`config.mk`:
```
export PLATFORM = ihp-sg13g2
export DESIGN_NAME = acc_cpu_param_fsm_flat
export DESIGN_NICKNAME = d
export VERILOG_FILES = /design/src/rtl/acc_cpu_pkg.sv /design/src/rtl/acc_cpu_param_fsm_if.sv /design/src/rtl/acc_cpu_alu.sv /design/src/rtl/acc_cpu_param_fsm.sv /design/src/flat_wrapper.sv
export SDC_FILE = /design/constraint.sdc
export NUM_CORES = 1
export LEC_CHECK = 0
export BUFFER_PORTS_ARGS = -buffer_cell sg13g2_buf_2
export CORE_MARGIN = 20
export CORE_UTILIZATION = 40
export DETAILED_ROUTE_END_ITERATION = 6
export MAX_ROUTING_LAYER = Metal4
export SYNTH_ARGS = -nofsm -noshare
export SYNTH_HDL_FRONTEND = slang
export SYNTH_SLANG_ARGS = --single-unit
```
`constraint.sdc`:
```
create_clock -name clk -period 1.5 [get_ports clk]
set_input_delay 0.225 -clock clk [delete_from_list [all_inputs] [get_ports clk]]
set_output_delay 0.225 -clock clk [all_outputs]
set_load 0.005 [all_outputs]
```
`src/rtl/acc_cpu_pkg.sv`:
```
// Shared opcodes, FSM state encoding and default widths for the accumulator CPU.
package acc_cpu_pkg;

    localparam int DEF_DW = 4;
    localparam int DEF_AW = 4;

    localparam logic [3:0] OP_ADD   = 4'h0;
    localparam logic [3:0] OP_SUB   = 4'h1;
    localparam logic [3:0] OP_STORE = 4'h2;
    localparam logic [3:0] OP_LOAD  = 4'h3;
    localparam logic [3:0] OP_LDI   = 4'h4;
    localparam logic [3:0] OP_AND   = 4'h5;
    localparam logic [3:0] OP_OR    = 4'h6;
    localparam logic [3:0] OP_XOR   = 4'h7;
    localparam logic [3:0] OP_NOT   = 4'h8;
    localparam logic [3:0] OP_SHL   = 4'h9;
    localparam logic [3:0] OP_SHR   = 4'hA;
    localparam logic [3:0] OP_ADDM  = 4'hB;

    typedef enum logic [1:0] {
        IDLE = 2'd0,
        EXEC = 2'd1,
        WB   = 2'd2
    } state_t;

endpackage

```
`src/rtl/acc_cpu_param_fsm_if.sv`:
```
// Instruction handshake and result bus between the pin wrapper and the accumulator CPU.
interface acc_cpu_param_fsm_if import acc_cpu_pkg::*; #(
    parameter int DW = DEF_DW,
    parameter int AW = DEF_AW
);
    logic          instr_valid;
    logic          instr_ready;
    logic [3:0]    opcode;
    logic [AW-1:0] addr;
    logic [DW-1:0] data_in;
    logic [DW-1:0] acc_out;
    logic          carry;
    logic          zero;
    logic          result_valid;

    modport master (
        output instr_valid, opcode, addr, data_in,
        input  instr_ready, acc_out, carry, zero, result_valid
    );

    modport slave (
        input  instr_valid, opcode, addr, data_in,
        output instr_ready, acc_out, carry, zero, result_valid
    );
endinterface

```
`src/rtl/acc_cpu_alu.sv`:
```
// Combinational ALU: result, carry and write enables for one accumulator instruction.
// Latency: 0 cycles (pure logic). Backpressure: none; the caller decides when to commit.
// Optional ACC_CPU_SATURATE_EN clamps ADD/ADDM to all-ones and SUB to zero; carry still flags it.
module acc_cpu_alu import acc_cpu_pkg::*; #(
    parameter int DW = DEF_DW
) (
    input  logic [3:0]    opcode,
    input  logic [DW-1:0] acc,
    input  logic [DW-1:0] operand,
    input  logic [DW-1:0] mem_word,
    output logic [DW-1:0] result,
    output logic          carry,
    output logic          wr_acc,
    output logic          wr_mem,
    output logic          upd_flags
);
    logic [DW-1:0] addend;
    logic [DW:0]   sum_w;
    logic [DW:0]   dif_w;

    assign addend = (opcode == OP_ADDM) ? mem_word : operand;
    assign sum_w  = {1'b0, acc} + {1'b0, addend};
    // MSB of the widened difference is the borrow, i.e. acc < operand
    assign dif_w  = {1'b0, acc} - {1'b0, operand};

    always_comb begin
        result = acc;
        carry  = 1'b0;
        wr_acc = 1'b1;
        wr_mem = 1'b0;
        case (opcode)
            OP_ADD, OP_ADDM: begin
                result = sum_w[DW-1:0];
                carry  = sum_w[DW];
`ifdef ACC_CPU_SATURATE_EN
                if (sum_w[DW]) result = '1;
`endif
            end
            OP_SUB: begin
                result = dif_w[DW-1:0];
                carry  = dif_w[DW];
`ifdef ACC_CPU_SATURATE_EN
                if (dif_w[DW]) result = '0;
`endif
            end
            OP_STORE: begin
                wr_acc = 1'b0;
                wr_mem = 1'b1;
            end
            OP_LOAD: result = mem_word;
            OP_LDI:  result = operand;
            OP_AND:  result = acc & operand;
            OP_OR:   result = acc | operand;
            OP_XOR:  result = acc ^ operand;
            OP_NOT:  result = ~acc;
            OP_SHL: begin
                result = {acc[DW-2:0], 1'b0};
                carry  = acc[DW-1];
            end
            OP_SHR: begin
                result = {1'b0, acc[DW-1:1]};
                carry  = acc[0];
            end
            default: wr_acc = 1'b0;
        endcase
    end

    assign upd_flags = wr_acc;
endmodule

```
`src/rtl/acc_cpu_param_fsm.sv`:
```
// Parametrised accumulator CPU: IDLE/EXEC/WB FSM, register-file memory, carry/zero flags.
// Latency: accept at T0, commit at T2, result_valid strobe in the cycle after T2 (1 instr / 3 cycles).
// Backpressure: instr_ready only in IDLE with ena high; ena low freezes everything. ACC_CPU_SATURATE_EN in ALU.
module acc_cpu_param_fsm import acc_cpu_pkg::*; #(
    parameter int DW = DEF_DW,
    parameter int AW = DEF_AW
) (
    input  logic               clk,
    input  logic               rst_n,
    input  logic               ena,
    acc_cpu_param_fsm_if.slave bus
);
    state_t        state_q, state_d;
    logic          ready;
    logic          accept;

    logic [3:0]    op_q;
    logic [AW-1:0] addr_q;
    logic [DW-1:0] dat_q;
    logic [DW-1:0] acc_q;
    logic          carry_q, zero_q, rv_q;
    logic [DW-1:0] mem_q [2**AW];

    logic [DW-1:0] res_q;
    logic          res_c_q, wr_acc_q, wr_mem_q, upd_q;

    logic [DW-1:0] alu_res;
    logic          alu_c, alu_wr_acc, alu_wr_mem, alu_upd;

    acc_cpu_alu #(.DW(DW)) u_alu (
        .opcode    (op_q),
        .acc       (acc_q),
        .operand   (dat_q),
        .mem_word  (mem_q[addr_q]),
        .result    (alu_res),
        .carry     (alu_c),
        .wr_acc    (alu_wr_acc),
        .wr_mem    (alu_wr_mem),
        .upd_flags (alu_upd)
    );

    assign accept = ready && bus.instr_valid;

    always_ff @(posedge clk or negedge rst_n) begin
        if (!rst_n) state_q <= IDLE;
        else        state_q <= state_d;
    end

    always_comb begin
        state_d = state_q;
        ready   = 1'b0;
        case (state_q)
            IDLE: begin
                ready = ena;
                if (accept) state_d = EXEC;
            end
            EXEC:    state_d = WB;
            WB:      state_d = IDLE;
            default: state_d = IDLE;
        endcase
        if (!ena) state_d = state_q;
    end

    // EXEC registers the ALU outcome so WB commits a stable value after inputs may have moved on
    always_ff @(posedge clk or negedge rst_n) begin
        if (!rst_n) begin
            op_q     <= '0;
            addr_q   <= '0;
            dat_q    <= '0;
            acc_q    <= '0;
            carry_q  <= 1'b0;
            zero_q   <= 1'b0;
            rv_q     <= 1'b0;
            res_q    <= '0;
            res_c_q  <= 1'b0;
            wr_acc_q <= 1'b0;
            wr_mem_q <= 1'b0;
            upd_q    <= 1'b0;
            for (int i = 0; i < 2**AW; i++) mem_q[i] <= '0;
        end else if (ena) begin
            rv_q <= 1'b0;
            case (state_q)
                IDLE: begin
                    if (accept) begin
                        op_q   <= bus.opcode;
                        addr_q <= bus.addr;
                        dat_q  <= bus.data_in;
                    end
                end
                EXEC: begin
                    res_q    <= alu_res;
                    res_c_q  <= alu_c;
                    wr_acc_q <= alu_wr_acc;
                    wr_mem_q <= alu_wr_mem;
                    upd_q    <= alu_upd;
                end
                WB: begin
                    if (wr_acc_q) acc_q <= res_q;
                    if (wr_mem_q) mem_q[addr_q] <= res_q;
                    if (upd_q) begin
                        carry_q <= res_c_q;
                        zero_q  <= (res_q == '0);
                    end
                    rv_q <= 1'b1;
                end
                default: rv_q <= 1'b0;
            endcase
        end
    end

    assign bus.instr_ready  = ready;
    assign bus.acc_out      = acc_q;
    assign bus.carry        = carry_q;
    assign bus.zero         = zero_q;
    assign bus.result_valid = rv_q & ena;
endmodule

```
`src/flat_wrapper.sv`:
```
// flat-port wrapper written by rule: the top's interface ports become plain ports
module acc_cpu_param_fsm_flat import acc_cpu_pkg::*;
#(
    parameter int DW = DEF_DW,
    parameter int AW = DEF_AW
)
  (clk, rst_n, ena, bus_instr_valid, bus_opcode, bus_addr, bus_data_in, bus_instr_ready, bus_acc_out, bus_carry, bus_zero, bus_result_valid);
  acc_cpu_param_fsm_if #(.DW(DW), .AW(AW)) bus_i ();
  input  logic clk;
  input  logic rst_n;
  input  logic ena;
  input wire logic [$bits(bus_i.instr_valid)-1:0] bus_instr_valid;
  input wire logic [$bits(bus_i.opcode)-1:0] bus_opcode;
  input wire logic [$bits(bus_i.addr)-1:0] bus_addr;
  input wire logic [$bits(bus_i.data_in)-1:0] bus_data_in;
  output wire logic [$bits(bus_i.instr_ready)-1:0] bus_instr_ready;
  output wire logic [$bits(bus_i.acc_out)-1:0] bus_acc_out;
  output wire logic [$bits(bus_i.carry)-1:0] bus_carry;
  output wire logic [$bits(bus_i.zero)-1:0] bus_zero;
  output wire logic [$bits(bus_i.result_valid)-1:0] bus_result_valid;
  assign bus_i.instr_valid = bus_instr_valid;
  assign bus_i.opcode = bus_opcode;
  assign bus_i.addr = bus_addr;
  assign bus_i.data_in = bus_data_in;
  assign bus_instr_ready = bus_i.instr_ready;
  assign bus_acc_out = bus_i.acc_out;
  assign bus_carry = bus_i.carry;
  assign bus_zero = bus_i.zero;
  assign bus_result_valid = bus_i.result_valid;
  acc_cpu_param_fsm #(.DW(DW), .AW(AW)) u_core (.clk(clk), .rst_n(rst_n), .ena(ena), .bus(bus_i));
endmodule
```
==> flow_metrics.env <==
export IMPL_cts_tree="done"
export IMPL_synth_top_area_share_pct=49.5
export IMPL_dp_hpwl_um=14000
export IMPL_maxCapViolCount=0
export IMPL_worstReg2RegEnd="u_core.res_c_q"
export IMPL_grt_start_max_net_pins=17
export IMPL_relSlewSlack_pct=89.4
export IMPL_grt_pass1_wl_um=28300
export IMPL_grt_ovfl_total=0
export IMPL_endpoint="u_core.res_c_q"
export IMPL_fin_crit_ns=1.64
export IMPL_gp_congestion=0.584
export IMPL_grt_use_total_pct=9.42
export IMPL_ys_ff_latch=92
export IMPL_grt_pass1_vias=4303
export IMPL_tns_ns=-0.397
export IMPL_p_sw_mw=2.32
export IMPL_vias_per_cell=6.70
export IMPL_crit_start="u_core.addr_q[0]"
export IMPL_die_h_um=191
export IMPL_max_freq_ghz=0.609
export IMPL_io_pins=24
export IMPL_initial_utilization_pct=41.1
export IMPL_drt_iter0_markers=291
export IMPL_hold_class="primary input to flop"
export IMPL_p_clk_share_pct=27.2
export IMPL_cts_root_buf="buf_8"
export IMPL_syn_cell_area_sq_mm=0.00910
export IMPL_violations="max-fanout violations, negative setup slack"
export IMPL_wl_metal3_um=8020
export IMPL_path_cells="buf_8 -> mux4_1 -> mux4_1 -> mux2_1 -> nor2b_2 -> a22oi_1 -> nand3_1 -> buf_2 -> nand4_1 -> nand3_1"
export IMPL_rows=39
export IMPL_synth_cell_type_count=32
export IMPL_ys_seq_area_share_pct=49.5
export IMPL_crit_slowest_cell="mux4_1"
export IMPL_postCtsHoldBufs=0
export IMPL_ys_flop_type="dfrbpq_1"
export IMPL_fin_crit_sh_pct=109
export IMPL_rsz0062_at_grt="true"
export IMPL_synth_cells=495
export IMPL_design_area_sq_mm=0.0108
export IMPL_avgRoutedWirePerCell_um=28.7
export IMPL_path_max_fanout=6
export IMPL_power_density_mw_per_mm2=842
export IMPL_clockBufferDepth=2
export IMPL_required_ns=1.66
export IMPL_drtAntennaViolNets=0
export IMPL_rrSetupSlack_ns=-0.14
export IMPL_cts_buffers=17
export IMPL_drc=0
export IMPL_leakagePower_nw=779
export IMPL_vias=4225
export IMPL_critical_path_class="flop to flop"
export IMPL_synth_simple_gate_area_share_pct=16.6
export IMPL_synth_compound_area_share_pct=10.2
export IMPL_place_ws_ns=-0.150
export IMPL_cp_end_kind="flop"
export IMPL_clk_pin_slew_ns=0.03
export IMPL_n_antenna_cell=0
export IMPL_taps=0
export IMPL_wl_metal2_um=9390
export IMPL_drv_fanout=1
export IMPL_drv_slew=0
export IMPL_status="finished, violations left"
export IMPL_synth_area_leader_cell="dfrbpq_1"
export IMPL_portBuffers=23
export IMPL_pwr_share_seq_pct=44.8
export IMPL_area_growth_pct=18.6
export IMPL_setup_viol=5
export IMPL_die_area_sq_mm=0.0364
export IMPL_avgSynthCellArea_sq_um=18.4
export IMPL_place_area_sq_mm=0.00984
export IMPL_synth_area_mux_share_pct=17.1
export IMPL_swShare_pct=25.5
export IMPL_tightest_slew_ns=0.265
export IMPL_synth_area_leaders="dfrbpq_1 (50%), mux2_1 (9.6%), mux4_1 (7.5%)"
export IMPL_nets=634
export IMPL_hold_slack_ns=0.0888
export IMPL_drt_total_wl_um=18100
export IMPL_ff2ff_path_depth=10
export IMPL_htree_levels=4
export IMPL_metal4_length_um=670
export IMPL_synth_fp_nets=511
export IMPL_grt_antenna_before_repair=0
export IMPL_fp_dieW_um=191
export IMPL_core_area_sq_mm=0.0221
export IMPL_synth_comb_area_leader="multiplexers"
export IMPL_synth_xor_area_share_pct=1.59
export IMPL_finalHoldViolations=0
export IMPL_clock_sinks=92
export IMPL_final_common_cell="buf_1"
export IMPL_drive_gt1_share_pct=11.7
export IMPL_start_kind="flop"
export IMPL_final_cell_mix="buf_1 (106), dfrbpq_1 (90), nand2_1 (70), o21ai_1 (60), mux2_1 (48)"
export IMPL_timing_rr_start="u_core.addr_q[0]"
export IMPL_pwr_share_comb_pct=27.9
export IMPL_yosysWarnings=1
export IMPL_drt_first_pass_iters=4
export IMPL_cp_arrival_ns=1.80
export IMPL_timing_final_ws_setup_ns=-0.141
export IMPL_finClkSkew_ns=0.0163
export IMPL_internal_power_mw=6.78
export IMPL_clkLatencyLatePin_ns=0.30
export IMPL_crit_path_max_incr_delay_ns=0.23
export IMPL_vdd_drop_max_v=0.0160
==> critical path, delay by kind of cell, from the launching register on <==
family	cells	cell delay [ns]
buffers and inverters	2	0.21
muxes	3	0.62
and+or+nand+nor	4	0.38
DFF	1	0.21
AOI/OAI and AO/OA	1	0.09
==> worst min-delay path by stage <==
stage,depth (start not counted),from,end,slack [ns]
finish,3,bus_data_in[1],u_core.dat_q[1],0.09
global route,3,bus_opcode[0],u_core.op_q[0],0.05
CTS,3,bus_opcode[0],u_core.op_q[0],0.08
detailed placement,2,u_core.mem_q[44],u_core.mem_q[44],0.28
global placement,2,u_core.upd_q,u_core.upd_q,0.27
floorplan,2,u_core.upd_q,u_core.upd_q,0.26
==> power groups by stage <==
stage	registers, mW	clock network (mW)	logic (mW)
floorplan	3.96	0	1.83
CTS	4.08	2.50	2.49
global placement	4.10	0	2.40
global route	4.11	2.60	2.74
detailed placement	4.11	0	2.44
finish	4.08	2.48	2.54
==> synthesized netlist by cell type, drive strengths merged, types with 12 or more instances <==
master	n
a21oi	20
a22oi	13
buf	39
dfrbpq	92
mux2	48
mux4	18
nand2	70
nand2b	16
nand3	13
nor2	23
nor2b	16
nor3	12
o21ai	60
==> logic make-up after synthesis <==
group                  count (synthesis)
flip-flops                            92
buffers and inverters                 50
multiplexers                          66
XOR/XNOR                              10
AO/OA/AOI/OAI                         97
AND/OR/NAND/NOR                      180
==> stage by stage <==
| step | std cells | util [%] | total power, mW |
|---|---|---|---|
| 2_1_floorplan | 495 | - | 5.79 |
| 3_3_place_gp | 590 | 44.4 | 6.50 |
| 3_5_place_dp | 590 | 44.4 | 6.54 |
| 4_1_cts | 629 | 48.6 | 9.07 |
| 5_1_grt | 631 | 48.8 | 9.45 |
| 6_report | 631 | 48.8 | 9.09 |
==> layout make-up <==
cell class | instances | area, sq um
fill | 1257 | 11400
clock buffer | 28 | 829
timing repair buffer | 143 | 1210
clock inverter | 4 | 21.8
sequential | 92 | 4510
inverter | 11 | 59.9
multi-input combinational | 353 | 4160
==> flip-flops by register name, summed over array words and instances, names as in the netlist <==
signal / flops
u_core.res_q: 4
u_core.rv_q: 1
u_core.bus.carry: 1
u_core.upd_q: 1
u_core.op_q: 4
u_core.state_q: 2
u_core.mem_q: 64
u_core.bus.zero: 1
u_core.res_c_q: 1
u_core.wr_mem_q: 1
u_core.dat_q: 4
u_core.bus.acc_out: 4
u_core.addr_q: 4
==> metal layers <==
| metal | vias up | share of wire [%] | global-route usage (%) |
|---|---|---|---|
| Metal1 | 2088 | - | - |
| Metal3 | 116 | 44 | 10.9 |
| Metal5 | - | 0 | - |
| Metal2 | 2021 | 52 | 17.0 |
| Metal4 | 0 | 3.7 | 0 |
==> timing repair <==
item / in CTS / in global routing
setup buffers: 7 / 2
hold endpoints to repair: 0 / 0
pin swaps: 6 / 3
setup endpoints to repair: 4 / 6
gates resized for setup: 5 / 5
Power figures use the tool's default switching activity.
